===== config.mk =====
export PLATFORM = ihp-sg13g2
export DESIGN_NAME = seg7_hex_scan_flat
export DESIGN_NICKNAME = d
export VERILOG_FILES = /design/src/rtl/seg7_hex_scan_if.sv /design/src/rtl/seg7_hex_scan.sv /design/src/flat_wrapper.sv
export SDC_FILE = /design/constraint.sdc
export NUM_CORES = 1
export LEC_CHECK = 0
export ABC_AREA = 1
export BUFFER_PORTS_ARGS = -buffer_cell sg13g2_buf_2
export CAP_MARGIN = 20
export CORE_ASPECT_RATIO = 1.5
export CORE_MARGIN = 24
export CORE_UTILIZATION = 59
export DETAILED_ROUTE_END_ITERATION = 10
export GPL_TIMING_DRIVEN = 0
export PLACE_DENSITY = 0.82
export SKIP_CTS_REPAIR_TIMING = 1
export SYNTH_ARGS = -nofsm -noshare
export SYNTH_HDL_FRONTEND = slang
export SYNTH_SLANG_ARGS = --single-unit

===== constraint.sdc =====
create_clock -name clk -period 1.8 [get_ports clk]
set_input_delay 0.09 -clock clk [delete_from_list [all_inputs] [get_ports clk]]
set_output_delay 0.09 -clock clk [all_outputs]
set_load 0.005 [all_outputs]

===== src/rtl/seg7_hex_scan_if.sv =====
// Display-side bus of seg7_hex_scan: value/load/hold in, scanned digit drive out.
// The master is whatever feeds the count and reads the pins; the slave is the scanner.
interface seg7_hex_scan_if;
  logic [31:0] value;
  logic        load;
  logic        hold;
  logic [7:0]  an;
  logic [7:0]  seg;
  logic        frame_done;

  modport master (
    output value, load, hold,
    input  an, seg, frame_done
  );

  modport slave (
    input  value, load, hold,
    output an, seg, frame_done
  );
endinterface


===== src/rtl/seg7_hex_scan.sv =====
// Scans a 32-bit count onto an 8-digit common-anode hex display, swapping the shown
// value only on frame boundaries so one frame never mixes two counts.
module seg7_hex_scan #(
  parameter int unsigned SCAN_DIV = 100000,
  parameter bit          LZ_BLANK = 1'b1
) (
  input  logic            clk,
  input  logic            rst,
  seg7_hex_scan_if.slave  bus
);

  localparam int PW = (SCAN_DIV > 1) ? $clog2(SCAN_DIV) : 1;
  localparam logic [PW-1:0] LAST = PW'(SCAN_DIV - 1);

  logic [31:0]   r_shadow;
  logic [31:0]   r_pendVal;
  logic          r_pend;
  logic [PW-1:0] r_presc;
  logic [2:0]    r_idx;
  logic [7:0]    r_an;
  logic [7:0]    r_seg;
  logic          r_frameDone;

  logic          w_tick;
  logic          w_wrap;
  logic          w_accept;
  logic [31:0]   w_upper;
  logic          w_blank;
  logic [6:0]    w_dec;

  assign w_tick   = (r_presc == LAST);
  assign w_wrap   = w_tick && (r_idx == 3'd7);
  assign w_accept = bus.load && !bus.hold;

  // Shifting the current digit down to bit 0 gives both its nibble and the
  // "everything from here up is zero" test used for leading-zero blanking.
  assign w_upper  = r_shadow >> {r_idx, 2'b00};
  assign w_blank  = LZ_BLANK && (r_idx != 3'd0) && (w_upper == 32'd0);

  always_comb begin
    w_dec = 7'h7F;
    case (w_upper[3:0])
      4'h0: w_dec = 7'h40;
      4'h1: w_dec = 7'h79;
      4'h2: w_dec = 7'h24;
      4'h3: w_dec = 7'h30;
      4'h4: w_dec = 7'h19;
      4'h5: w_dec = 7'h12;
      4'h6: w_dec = 7'h02;
      4'h7: w_dec = 7'h78;
      4'h8: w_dec = 7'h00;
      4'h9: w_dec = 7'h10;
      4'hA: w_dec = 7'h08;
      4'hB: w_dec = 7'h03;
      4'hC: w_dec = 7'h46;
      4'hD: w_dec = 7'h21;
      4'hE: w_dec = 7'h06;
      4'hF: w_dec = 7'h0E;
      default: w_dec = 7'h7F;
    endcase
  end

  // A load landing exactly on the wrap bypasses the pending slot so the newest value wins.
  always_ff @(posedge clk) begin
    if (rst) begin
      r_shadow    <= 32'd0;
      r_pendVal   <= 32'd0;
      r_pend      <= 1'b0;
      r_presc     <= '0;
      r_idx       <= 3'd0;
      r_an        <= 8'hFF;
      r_seg       <= 8'hFF;
      r_frameDone <= 1'b0;
    end else begin
      if (w_tick) begin
        r_presc <= '0;
        r_idx   <= r_idx + 3'd1;
      end else begin
        r_presc <= r_presc + 1'b1;
      end

      r_frameDone <= w_wrap;

      if (w_accept) begin
        if (w_wrap) begin
          r_shadow <= bus.value;
          r_pend   <= 1'b0;
        end else begin
          r_pendVal <= bus.value;
          r_pend    <= 1'b1;
        end
      end else if (w_wrap && r_pend) begin
        r_shadow <= r_pendVal;
        r_pend   <= 1'b0;
      end

      r_an  <= ~(8'b1 << r_idx);
      r_seg <= w_blank ? 8'hFF : {1'b1, w_dec};
    end
  end

  assign bus.an         = r_an;
  assign bus.seg        = r_seg;
  assign bus.frame_done = r_frameDone;

endmodule


===== src/flat_wrapper.sv =====
// flat-port wrapper written by rule: the top's interface ports become plain ports
module seg7_hex_scan_flat 
#(
  parameter int unsigned SCAN_DIV = 100000,
  parameter bit          LZ_BLANK = 1'b1
)
  (clk, rst, bus_value, bus_load, bus_hold, bus_an, bus_seg, bus_frame_done);
  seg7_hex_scan_if bus_i ();
  input  logic clk;
  input  logic rst;
  input wire logic [$bits(bus_i.value)-1:0] bus_value;
  input wire logic [$bits(bus_i.load)-1:0] bus_load;
  input wire logic [$bits(bus_i.hold)-1:0] bus_hold;
  output wire logic [$bits(bus_i.an)-1:0] bus_an;
  output wire logic [$bits(bus_i.seg)-1:0] bus_seg;
  output wire logic [$bits(bus_i.frame_done)-1:0] bus_frame_done;
  assign bus_i.value = bus_value;
  assign bus_i.load = bus_load;
  assign bus_i.hold = bus_hold;
  assign bus_an = bus_i.an;
  assign bus_seg = bus_i.seg;
  assign bus_frame_done = bus_i.frame_done;
  seg7_hex_scan #(.SCAN_DIV(SCAN_DIV), .LZ_BLANK(LZ_BLANK)) u_core (.clk(clk), .rst(rst), .bus(bus_i));
endmodule

== Word-level counts from Yosys, hierarchy flattened ==
Memory sizes are Yosys's and may differ from the RTL's. A register that Yosys moved wholly into a read port is not among the register bits.
Index checks and enable logic that the tools add are counted.
Storage, ports and cells
  output and inout bits: 17
  register bits: 95
  memories kept: 1
  input bits: 36
  bits in read-only memories: 112
  word-level logic and storage cells: 36
Memory list
  (no name shown): depth 16, bits a word 7, rd ports 1, clocked after Yosys merged registers in 1, wr ports 0, RTL line seg7_hex_scan.sv:42  | case (w_upper[3:0])
Operators by class
  reductions and logical operators: 12
  muxes and demuxes: 6
  shifts and indexed selects: 2
  add/sub/neg operators: 2
  eq/ne operators: 3
  bitwise logic cells: 2
Operators by type and width (number)
  $mux 32: 3
  $logic_not 32->1: 1
  $shr 32x5->32: 1
  $add 17x1->17 const B: 1
  $eq 17x17->1 const B: 1
  $not 8->8: 1
  $shl 1x3->8 const A: 1
  $logic_and 1x1->1: 4
  $reduce_and 2->1: 2
  $reduce_or 2->1: 2
  $add 3x1->3 const B: 1
  $eq 3x3->1 const B: 1
  $mux 1: 3
  $reduce_bool 3->1: 1
  $ne 2x1->1 const B: 1
  $reduce_bool 2->1: 1
  $logic_not 1->1: 1
  $not 1->1: 1

== Logic depth before layout (Yosys ltp) ==
Gate-level depths: netlist of run 1.
  word-level depth: 5
  depth in mapped cells: 14

== Least setup slack after synthesis of run 1 ==
No wires, ideal clock.
  path kind: register to register
  from: register u_core.r_idx[0]
  to: register u_core.r_seg[2] (netlist: u_core.bus.seg[2])
  library setup time: 0.120 ns
  required time: 1.680 ns
  path slack: 0.439 ns
  buffers on the path: 2
  data arrival time: 1.241 ns
  stages on the path, launching flop included: 11
  path through: dfrbpq_1 -> buf_4 -> buf_4 -> mux2_1 -> a21oi_1 -> a21oi_2 -> nor2_1 -> nand3_1 -> o21ai_1 -> nand2_2 -> nand2b_1
On the way
  word-level cells in the longest chain between the ends: 4
  elaborated cells on any way between the ends: 5
  those cells by class: shift: 1; reduce/logical: 4
Ends and longest elaborated chain
  start: declaration: RTL line seg7_hex_scan.sv:19  | logic [2:0] r_idx;
  start signal: assignment: RTL line seg7_hex_scan.sv:77  | r_idx <= r_idx + 3'd1;
  $shr 32x5->32: RTL line seg7_hex_scan.sv:37  | assign w_upper = r_shadow >> {r_idx, 2'b00};
  $logic_not 32->1: RTL line seg7_hex_scan.sv:38  | assign w_blank = LZ_BLANK && (r_idx != 3'd0) && (w_upper == 32'd0);
  $logic_and 1x1->1: RTL line seg7_hex_scan.sv:38
  $reduce_or 2->1 (no source line)
  end: declaration: RTL line seg7_hex_scan.sv:21  | logic [7:0] r_seg;
Parallel ways exist; a longest one is shown, timed or not.
A chain may end at the register's enable or synchronous reset.

== Final worst setup path of run 1 ==
  from: register u_core.r_presc[10]
  to: register u_core.r_shadow[30]
On the way
  word-level cells in the longest chain between the ends: 5
  elaborated cells on any way between the ends: 6
  those cells by class: eq/ne: 2; reduce/logical: 4
Ends and longest elaborated chain
  start: declaration: RTL line seg7_hex_scan.sv:18  | logic [PW-1:0] r_presc;
  start signal: assignment: RTL line seg7_hex_scan.sv:79  | r_presc <= r_presc + 1'b1;
  $eq 17x17->1 *: RTL line seg7_hex_scan.sv:31  | assign w_tick = (r_presc == LAST);
  $logic_and 1x1->1 *: RTL line seg7_hex_scan.sv:32  | assign w_wrap = w_tick && (r_idx == 3'd7);
  $logic_and 1x1->1: RTL line seg7_hex_scan.sv:92  | end else if (w_wrap && r_pend) begin
  $reduce_bool 2->1 (no source line)
  $reduce_and 2->1 (no source line) *
  end signal: assignment: RTL line seg7_hex_scan.sv:86  | r_shadow <= bus.value;
  end signal: assignment: RTL line seg7_hex_scan.sv:93  | r_shadow <= r_pendVal;
  end: declaration: RTL line seg7_hex_scan.sv:15  | logic [31:0] r_shadow;
Mark *: on every way between the ends. The rest lies on a longest branch, timed or not.

==> results of run 1 <==
[cells by family after synthesis]
| group | after synthesis | synth area share |
|---|---|---|
| other | 1 | 0.000765 |
| multiplexers | 1 | 0.00191 |
| AO/OA/AOI/OAI | 167 | 0.161 |
| flip-flops | 101 | 0.522 |
| buffers and inverters | 102 | 0.0727 |
| AND/OR/NAND/NOR | 277 | 0.242 |
[through the flow]
stage          TNS, ns  hold WS [ns]
6_report             0       0.00768
4_1_cts         -16.20       -0.0361
3_3_place_gp         0         0.274
3_5_place_dp    -13.48         0.272
5_1_grt          -1.68      0.000298
2_1_floorplan        0         0.230
[worst paths after layout]
path	endpoint	slack, ns	cells after the start
max	u_core.r_shadow[30]	0.03	14
min	u_core.r_pendVal[5]	0.008	3
max reg2reg	u_core.r_shadow[30]	0.03	14
min reg2reg	u_core.r_pendVal[7]	0.29	2
[state kept, by name (all words and copies together), names as in the netlist]
register and cells:
u_core.r_shadow 32, u_core.r_pendVal 32, u_core.bus.seg 7, u_core.bus.an 8
u_core.bus.frame_done 1, u_core.r_presc 17, u_core.r_pend 1, u_core.r_idx 3
[power by group]
group	total, mW	switching (mW)	internal (mW)
logic	0.232	0.150	0.0825
registers	3.09	0.0103	3.07
clock network	2.01	0.663	1.35
[cells in the final DEF (no fill, tap or decap), drive strengths merged, types with 5 or more instances in the layout]
master,n
a21oi,77
nand3,13
nand4,6
nand2,92
buf,156
and2,5
o21ai,87
tiehi,102
inv,75
nor3,25
nor4,5
dfrbpq,101
nand2b,15
nor2b,37
nor2,77
[cell type report]
type                            instances  area (um2)
Clock buffer                           17         749
Tie cell                              102         740
Clock inverter                         11        59.9
Sequential cell                       101        4960
Timing Repair Buffer                  105        1030
Buffer                                 38         374
Fill cell                             671        3460
Inverter                               64         354
Multi-Input combinational cell        445        3880
[metal layers]
metal   wire length [um]  GRT usage  vias up
Metal4              1160    0.00670        2
Metal1                 -          -     2560
Metal2             10600      0.228     2250
Metal3              6880      0.107      180
Metal5                24          0        -
[worst max-delay path: cells and delay by family, from the launching register on]
family | cells | cell delay [ns]
flops | 1 | 0.20
simple gates | 9 | 1.01
buf+inv | 5 | 0.43
==> results by stage, run 1 <==
Outcome:
- The run finished, with violations left.
- The final reports fail on max-fanout violations.

Worst setup path:
- The type of origin of the critical path is a flop.
- Traced cell by cell, the critical path runs through nand2_2 > inv_2 > nand4_1 > nor4_2 > nand2_2 > nor2_2 > nand2_2 > nor3_2 > buf_8 > buf_8 > buf_4 > buf_4 > nand2_1 > nor2b_1.
- STA classifies the critical path endpoint as a flop.
- Among the stages of the critical path, the cell type that occurs most often is sg13g2_nand2_2.
- The worst flop-to-flop path startpoint is u_core.r_presc[10].
- For the worst setup path, the data required time is just under 2 ns.
- STA puts the critical path data arrival time at around 2.0 ns.
- On the worst path, the slowest cell contributes a delay of approximately 0.23 ns.
- The critical path starts at u_core.r_presc[10].
- In this run the worst path has a maximum fanout of 8.
- The critical setup path kind is flop to flop.
- The highest-delay cell along the critical path is sg13g2_nor4_2.

Logic synthesis:
- After synthesis, the cell types taking the most area are sg13g2_dfrbpq_1, sg13g2_o21ai_1, sg13g2_a21oi_1.
- The mean area per synthesized cell is ~15 um2.
- The share of synthesized area in the top cell type comes to 0.522.
- The part of the Yosys area used for sequential elements is 0.522.
- Synthesis produced around 650 cells.
- The dominant synthesized flop cell is sg13g2_dfrbpq_1.
- The yosys synthesis warning count is 1.
- The area of the mapped netlist is around 9500 um2.
- The count of different cell masters after synthesis is 29.
- The library cell with the highest instance count after synthesis is sg13g2_dfrbpq_1.
- The cell taking the most area after synthesis is sg13g2_dfrbpq_1.
- Synthesis inferred around 100 register bits.
- The commonest cells after synthesis are sg13g2_dfrbpq_1, sg13g2_nand2_1, sg13g2_o21ai_1.

STA:
- The final count of negative-setup-slack endpoints is 0.
- The final critical-path share of the clock period is 0.984.
- The minimum clock period after layout is around 1.8 ns.
- The count of final max-slew check failures is 0.
- Once routing completed, OpenROAD measured the worst setup slack at between 0.02 and 0.03 ns.
- For the pin with the worst max-slew slack, the measured transition is about 0.3 ns.
- Clock skew on the completed layout was measured at approximately 0.0055 ns.
- Setup repair after global routing could not meet its margin everywhere.
- The upper clock frequency limit is between 500 and 600 MHz.
- The final number of hold-violating endpoints is 0.
- The number of max-fanout violations in the final report is 1.
- In this run the tightest slew margin relative to its limit is 0.882.

Clock tree:
- In this run the clock root is driven by a sg13g2_buf_8.
- The clock passes through at most 2 buffers.
- The number of clock sinks is around 100.
- Clock-pin slew was measured on the worst setup and hold paths at 0.03 ns.
- The worst-skew pair later-pin latency is roughly 0.3 ns.
- TritonCTS built the clock tree.
- The H-tree level count is 4.
- The clock buffer count from CTS is 17.

Final layout:
- The final core utilization is 0.778.
- The final cell area excluding filler cells is between 10,000 and 15,000 um2.
- The area growth from synthesis to layout is 28.0%.
- The fraction of final layout cells with drive strength greater than 1 is 0.147.
- The number of standard cells in the final layout excluding fillers is about 900.
- The final layout contains 910 nets.
- The total inserted antenna cells is 0.

Routing:
- The count of TritonRoute iterations in the first routing pass is 4.
- The average vias per placed instance is approximately 5.7.
- In the routed design, unresolved DRC markers number 0.
- The count of nets left with antenna violations once routing finished came out at 0.
- Wires add up to around 19,000 um.
- Dividing the detail-routed wire length by the instance count gives approximately 21 um.
- Across all layers, the routed design uses about 5,000 vias.
- The number of design-rule violations left by the first detailed-router iteration is around 320.

Die:
- The floorplan step defined a core boundary enclosing 15,600 um2.
- The effective utilization at floorplan is 0.608.
- 53 I/O pins were placed.
- The flow inserted 0 tap cells.
- The floorplan has 40 rows.
- The die extent in y is 203 um.
- In this run the horizontal extent of the chip is approximately 150 um.
- The area of the die is ~31,000 um2.

Place:
- Routability-driven placement finished with a final weighted congestion of 0.511.
- The total of buffers placed on input and output ports is 50.
- The number of cells in the design after placement is between 800 and 900.
- The area after detailed placement is between 10,000 and 15,000 um2.
- The HPWL after detailed placement is roughly 14,000 um.
- Prior to clock tree synthesis, the placed netlist has a worst setup slack of -0.273 ns.

Worst hold path:
- The path class of the tightest hold or removal check is primary input to flop.
- The worst hold path startpoint is bus_value[5].

GRT:
- The wire length of the first global-routing pass is 29,300 um.
- The overflow left after global routing is 0.
- The number of antenna violations at the first check in global routing was 0.
- The overall routing resource usage is 0.0816.
- The maximum number of pins on one net before global-route repair is 17.
- The via count of the first global-routing pass is about 4,800.

Run:
- The max-cap violation count is 0.

Power and ir drop:
- Power comes to ~5.3 mW.
- The total power density per cell area is 439 nW/um2.
- The worst-case IR drop observed on VDD is between 0.005 and 0.006 V.
- The static leakage is around 300 nW.
Note: power is estimated with default switching activity, not from simulation.
==> inputs of run 2 (changes only) <==
--- a/config.mk
+++ b/config.mk
@@ -13,6 +13,7 @@
 export CORE_UTILIZATION = 59
 export DETAILED_ROUTE_END_ITERATION = 10
 export GPL_TIMING_DRIVEN = 0
+export HOLD_SLACK_MARGIN = 0.1
 export PLACE_DENSITY = 0.82
 export SKIP_CTS_REPAIR_TIMING = 1
 export SYNTH_ARGS = -nofsm -noshare
==> constraint.sdc (replaced) <==
create_clock -name clk -period 1.8 [get_ports clk]
set_input_delay 0.09 -clock clk [delete_from_list [all_inputs] [get_ports clk]]
set_output_delay 0.09 -clock clk [all_outputs]
set_load 0.02 [all_outputs]
==> run 2 against run 1 <==
Net effect: the run still ends with max-fanout violations unresolved; non-clock buffer count is 29 higher; die area unchanged; core utilization rose by 3.0 points; register-to-register slack about the same; global-route usage did not move; cell count increased by 3.3%; clock power is essentially flat; clock skew about the same; via count up 6.0%; critical path depth unchanged; final area rose by 3.9%; critical path type unchanged.
==> results by stage, run 2 (synthesis results as in run 1) <==
STA:
- Timing would allow up to 568 MHz.
- The remaining max-slew budget at the tightest pin is 0.879.
- After layout, the worst setup slack is between 0.03 and 0.04 ns.
- The count of final max-slew check failures is 0.
- Setup repair after global routing could not meet its margin everywhere.
- Setup violations remaining at the end of the flow were counted as 0.
- The final number of hold-violating endpoints is 0.
- The number of max-fanout violations in the final report came to 1.
- The clock skew after layout is between 0.005 and 0.006 ns.
- At the pin with the least slew margin, the transition time is around 0.30 ns.
- Subtracting the final worst setup slack from the clock period gives roughly 1.8 ns.
- The final critical-path share of the clock period is 0.978.

Routing:
- The count of nets left with antenna violations once routing finished came out at 0.
- The count of TritonRoute iterations in the first routing pass is 4.
- Summed over all layers, the routed wires come to around 20,000 um.
- For this run, design rule violations remaining after detail routing come to 0.
- After the first detailed-routing iteration, the DRC count stood at 416.
- The routed wirelength normalized by instance count is 22.3 um.
- The final route contains 5,292 vias.
- The routed design uses between 1500 and 2000 um of Metal4 wire.
- After detailed routing, the number of vias per cell comes to about 5.8.
- The amount of wire on Metal3 after detailed routing is between 7000 and 8000 um.
- The detailed router put a total of between 10,000 and 15,000 um of wire on Metal2.

Clock tree:
- CTS built an H-tree with a depth of 4.
- Clock tree synthesis selected as its root buffer the cell sg13g2_buf_8.
- In this run the deepest clock path goes through 2 buffers.
- The clock tree from TritonCTS is built.
- The clock-pin slew of the registers on the worst-case setup and hold paths is about 0.03 ns.
- Buffers inserted during clock tree synthesis total 17.
- The clock drives just over 100 sinks.
- For the worst-skew pair, the clock arrives at the later sink with an insertion delay of approximately 0.30 ns.

Run:
- Max-cap violations in this run came to 0.

Final layout:
- The most common library cell in the layout ignoring fill and taps is sg13g2_tiehi.
- The largest registers in the layout are u_core.r_pendVal x32, u_core.r_shadow x32, u_core.r_presc x17.
- The final core utilization is 0.809.
- The total inserted antenna cells is 0.
- The library cells used most frequently in the layout, excluding fill and tap cells, are sg13g2_tiehi, sg13g2_dfrbpq_1, sg13g2_o21ai_1.
- The net count of the finished layout is approximately 940.
- The fraction of final layout cells with drive strength greater than 1 is 0.143.
- The synthesis-to-layout area growth is 33.0%.

Power and ir drop:
- The share of total power dissipated in combinational logic is 0.053.
- The total power density per cell area is 427 nW/um2.
- The analysis attributes to net switching a power of ~0.85 mW.
- The share of total power dissipated in sequential elements is 0.572.
- For this design the static power due to leakage is ~280 nW.
- The fraction of power spent switching nets is 0.158.
- The internal power is ~4.5 mW.
- The worst ir drop on vdd is 0.00635 V.
- Of the total power, the clock network draws 0.375.

Worst setup path:
- The capturing element of the worst setup path is u_core.r_shadow[30].
- The worst flop-to-flop path startpoint is u_core.r_presc[10].
- Counting cells, the worst reg-to-reg path comes to 14.
- The endpoint of the lowest-slack register-to-register path is u_core.r_shadow[30].
- The arrival time at the worst endpoint is just under 2 ns.
- The data required time at the worst endpoint is approximately 2.0 ns.
- The slack of the worst reg-to-reg path is 0.04 ns.
- The critical path in this run is classified as flop to flop.
- The type of element capturing the critical path is a flop.
- The type of origin of the critical path is a flop.
- The maximum net fanout on the critical path is 8.
- The start point of the critical path is u_core.r_presc[10].

Place:
- The total of buffers placed on input and output ports is 50.
- Routability-driven placement finished with a final weighted congestion of 0.511.
- Detailed placement finished with a half-perimeter wire length of about 14,000 um.
- The setup slack after placement is -0.273 ns.

GRT:
- The via count of the first global-routing pass is 4,832.
- The maximum number of pins on one net before global-route repair is 17.
- In the global route stage, overall resource usage came out at 0.0816.
- The overflow left after global routing is 0.
- The number of antenna violations at the first check in global routing was 0.
- The first global-routing pass estimated 29,300 um of wire.

Die:
- The area of the die is just over 30,000 um2.
- 53 I/O pins were placed.
- The area of the placeable core is between 15,000 and 20,000 um2.
- The overall die width is between 150 and 200 um.
- Tap insertion was completed with 0 tapcells.
- The cell row count is 40.
- The effective utilization at floorplan is 0.608.
- The die extent in y is just over 200 um.

Worst hold path:
- In this run the worst hold path is classified as primary input to flop.
- The number of cells on the worst hold path is 4.

Outcome:
- The final reports fail on max-fanout violations.
- The flow ran to the end, but the final reports show violations.
[run 2: cell count changes in the layout (fill, tap and decap cells not counted), sizes merged]
cell and delta:
dlygate4sd3 +29
[run 2: worst min-delay path by stage]
stage | start | end
floorplan | bus_value[16] | u_core.r_pendVal[16]
global placement | u_core.r_presc[0] | u_core.r_presc[0]
detailed placement | rst | u_core.r_idx[2]
CTS | rst | u_core.r_idx[1]
global route | bus_hold | u_core.r_pend
finish | bus_hold | u_core.r_pend
[run 2: cell type report]
class	instances	area [um2]
buffer	38	374
clock buffer	17	749
clock inverter	11	59.9
fill	630	2990
inverter	64	354
multi-input combinational	445	3880
sequential	101	4960
tie	102	740
timing repair buffer	134	1500
[run 2: through the flow]
stage	hold slack (ns)	cell area, um2	std cells	power (mW)	TNS [ns]
5_1_grt	0.158	12600	912	5.52	-1.85
6_report	0.136	12600	912	5.39	0
3_5_place_dp	0.272	10900	836	3.33	-13.48
2_1_floorplan	0.230	10200	750	3.24	0
3_3_place_gp	0.274	10700	800	3.30	0
4_1_cts	-0.0361	11700	864	5.33	-16.20
[run 2: power groups by stage]
stage	registers (mW)	clock network, mW	logic, mW
2_1_floorplan	3.11	0	0.126
3_3_place_gp	3.11	0	0.194
3_5_place_dp	3.11	0	0.216
4_1_cts	3.08	2.03	0.217
5_1_grt	3.09	2.12	0.315
6_report	3.09	2.02	0.285
[run 2: routing by layer]
layer | share of wire | GRT usage
Metal4 | 0.083 | 0.00670
Metal3 | 0.35 | 0.107
Metal2 | 0.56 | 0.228
Metal5 | 0 | 0
[run 2: critical path, stage by stage (launching register included)]
cell and delay, ns:
sg13g2_dfrbpq_2 0.20, sg13g2_nand2_2 0.07, sg13g2_inv_2 0.04, sg13g2_nand4_1 0.16
sg13g2_nor4_2 0.23, sg13g2_nand2_2 0.11, sg13g2_nor2_2 0.09, sg13g2_nand2_2 0.08
sg13g2_nor3_2 0.12, sg13g2_buf_8 0.10, sg13g2_buf_8 0.08, sg13g2_buf_4 0.10
sg13g2_buf_4 0.11, sg13g2_nand2_1 0.06, sg13g2_nor2b_1 0.09
==> inputs of run 3 (changes only) <==
--- a/config.mk
+++ b/config.mk
@@ -11,10 +11,12 @@
 export CORE_ASPECT_RATIO = 1.5
 export CORE_MARGIN = 24
 export CORE_UTILIZATION = 59
+export CTS_BUF_LIST = sg13g2_buf_4 sg13g2_buf_8 sg13g2_buf_16
 export DETAILED_ROUTE_END_ITERATION = 10
 export GPL_TIMING_DRIVEN = 0
 export HOLD_SLACK_MARGIN = 0.1
 export PLACE_DENSITY = 0.82
+export SETUP_SLACK_MARGIN = 0.3
 export SKIP_CTS_REPAIR_TIMING = 1
 export SYNTH_ARGS = -nofsm -noshare
 export SYNTH_HDL_FRONTEND = slang
==> run 3 against run 2 <==
Net effect: the run ends with max-fanout violations, negative setup slack unresolved; worst setup slack got worse by 0.066 ns; die area unchanged; critical path depth unchanged; sequential share of layout area is 3.1 points lower; power rose by 2.5%; via count rose by 11%; flip-flop and latch count unchanged; largest cell class unchanged.
==> results by stage, run 3 (synthesis results as in run 1) <==
Final layout:
- The top cell types in the final layout, fill and taps aside, are sg13g2_tiehi, sg13g2_dfrbpq_1, sg13g2_o21ai_1.
- The final core utilization is 0.880.
- The number of nets at the end of the flow is approximately 970.
- The total inserted antenna cells is 0.
- The library cell used most frequently in the layout, excluding fill and tap cells, is sg13g2_tiehi.
- The fraction of final layout cells with drive strength greater than 1 is 0.190.
- The synthesis-to-layout area growth is 44.8%.
- In the final layout, the registers with the most flip-flops are u_core.r_pendVal x32, u_core.r_shadow x32, u_core.r_presc x17.

Place:
- Timing analysis after detailed placement gives a worst setup slack of -0.273 ns.
- Buffers placed on the I/O ports in this run total 50.
- The routability congestion estimate from global placement is around 0.51.
- The wire-length estimate of the detail-placed layout is roughly 14,000 um.

Worst hold path:
- The type of the most critical hold path is primary input to flop.
- The path with the worst hold slack has its endpoint at u_core.r_pend.
- The worst hold path startpoint is bus_hold.
- Along the worst hold path, the cell count comes to 4.

Die:
- The overall die width is 152 um.
- The core region is about 16,000 um2.
- After floorplanning, the core was divided into 40 placement rows.
- The area of the die is about 31,000 um2.
- The die is approximately 200 um tall.
- The top-level port count is 53.
- During tapcell insertion the tool placed 0 well taps.
- The effective utilization at floorplan is 0.608.

Clock tree:
- After clock tree synthesis, the clock-pin slew on the worst setup and hold paths is 0.03 ns.
- The number of clock sinks is between 100 and 150.
- The number of buffers on the longest clock path is 2.
- The clock tree from TritonCTS is built.
- Clock latency on the worst-skew pair, taken at its later pin, is about 0.3 ns.
- The H-tree generated during clock tree synthesis spans 4 levels.
- The clock buffer count from CTS is 17.
- Clock tree synthesis selected as its root buffer the cell sg13g2_buf_8.

GRT:
- Entering global routing, the biggest net connects 17 pins.
- The first global-routing pass estimated roughly 30,000 um of wire.
- The via count of the first global-routing pass was 4,832.
- The overall routing resource usage is 0.0816.
- The overflow left after global routing is 0.
- The number of antenna violations at the first check in global routing is 0.

STA:
- The minimum clock period after layout is 1.83 ns.
- The summed negative setup slack over all endpoints is -0.117 ns.
- Dividing the final minimum period by the clock period gives 1.02.
- In this run the tightest slew margin relative to its limit is 0.897.
- The clock skew after layout is about 0.0034 ns.
- The number of max-fanout violations in the final report was 1.
- Setup repair after global routing could not meet its margin everywhere.
- Setup violations remaining at the end of the flow were counted as 11.
- The worst setup margin is -0.0273 ns.
- The count of final max-slew check failures came to 0.
- The final number of hold-violating endpoints is 0.
- For the pin with the worst max-slew slack, the measured transition is ~0.26 ns.
- The upper clock frequency limit is about 550 MHz.

Worst setup path:
- The worst setup path is of the flop to flop kind.
- The type of element capturing the critical path is a flop.
- The data required time at the worst endpoint is around 2.0 ns.
- The endpoint of the lowest-slack register-to-register path is u_core.r_shadow[2].
- The number of cells on the worst reg-to-reg path is 14.
- STA puts the critical path data arrival time at slightly below 2 ns.
- The slack of the worst reg-to-reg path is -0.03 ns.
- The worst register-to-register path begins at u_core.r_presc[10].
- The maximum net fanout on the critical path is 8.
- The type of origin of the critical path is a flop.

Outcome:
- The run finished, with violations left.
- The checks that failed: max-fanout violations, negative setup slack.

Routing:
- The wire length on Metal4 is around 3700 um.
- The residual antenna-violating net count after detailed routing is 0.
- Wires add up to 25,900 um.
- The number of remaining DRC errors is 0.
- Dividing the detail-routed wire length by the instance count gives 27.4 um.
- The count of TritonRoute iterations in the first routing pass is 5.
- In the detailed route, the total length drawn on Metal3 is approximately 8400 um.
- The detailed router put a total of 13,700 um of wire on Metal2.
- The number of vias after detailed routing is around 6,000.
- The number of design-rule violations left by the first detailed-router iteration is 746.
- Using the TritonRoute via totals, the vias-per-cell ratio works out to approximately 6.2.

Power and ir drop:
- The total power density per cell area is just over 400 nW/um2.
- The static leakage is about 260 nW.
- After layout, the design draws a total of 5.53 mW.
- The worst ir drop on vdd is between 0.005 and 0.006 V.

Run:
- The max-cap violation count is 0.
-- run 3: changes by cell type in the layout (fill, tap and decap cells not counted), moves of 8 or more --
cell	change
sg13g2_buf_1	+18
sg13g2_buf_16	+17
sg13g2_nand2_1	-10
sg13g2_nand2_2	+10
sg13g2_buf_4	-9
sg13g2_buf_8	+9
sg13g2_a21oi_1	-8
sg13g2_a21oi_2	+8
-- run 3: per-layer routing --
layer	up-vias	track usage	share of wire
Metal5	-	0	0.0019
Metal4	11	0.00670	0.14
Metal1	2689	-	-
Metal2	2737	0.228	0.53
Metal3	450	0.107	0.33
-- run 3: area by class of cell --
type / count / area [um2]
Tie cell: 102 / 740
Sequential cell: 101 / 4960
Fill cell: 442 / 1870
Clock inverter: 11 / 59.9
Buffer: 38 / 597
Timing Repair Buffer: 168 / 2250
Multi-Input combinational cell: 445 / 4000
Inverter: 64 / 367
Clock buffer: 17 / 749
-- run 3: how the worst max path moves through the flow --
| stage | start | endpoint | slack (ns) | cells past startpoint |
|---|---|---|---|---|
| 3_5_place_dp | u_core.r_idx[0] | u_core.r_pendVal[14] | -0.27 | 14 |
| 4_1_cts | u_core.r_presc[7] | u_core.r_shadow[14] | -0.32 | 14 |
| 2_1_floorplan | u_core.r_idx[0] | u_core.bus.seg[2] | 0.44 | 10 |
| 6_report | u_core.r_presc[10] | u_core.r_shadow[2] | -0.03 | 14 |
| 3_3_place_gp | u_core.r_presc[7] | u_core.r_shadow[18] | 0.20 | 12 |
| 5_1_grt | u_core.r_presc[10] | u_core.r_shadow[19] | -0.1 | 14 |
-- run 3: stage by stage --
| stage | area [um2] | hold slack (ns) | instances |
|---|---|---|---|
| 2_1_floorplan | 10200 | 0.230 | 750 |
| 3_3_place_gp | 10700 | 0.274 | 800 |
| 3_5_place_dp | 10900 | 0.272 | 836 |
| 4_1_cts | 11700 | -0.0361 | 864 |
| 5_1_grt | 13700 | 0.165 | 946 |
| 6_report | 13700 | 0.160 | 946 |
-- run 3: worst max-delay path: stages (launching register included) --
cell and delay (ns):
sg13g2_dfrbpq_2 0.19, sg13g2_nand2_2 0.07, sg13g2_inv_2 0.04, sg13g2_nand4_1 0.16, sg13g2_nor4_2 0.27, sg13g2_nand2_2 0.13, sg13g2_nor2_2 0.10, sg13g2_nand2_2 0.09
sg13g2_nor3_2 0.13, sg13g2_buf_8 0.11, sg13g2_buf_16 0.07, sg13g2_buf_4 0.09, sg13g2_buf_8 0.08, sg13g2_o21ai_1 0.08, sg13g2_nor2b_1 0.08
-- run 3: power breakdown --
part	switching, mW	internal (mW)
combinational	0.213	0.169
sequential	0.0149	3.08
clock	0.707	1.35
total	0.935	4.59
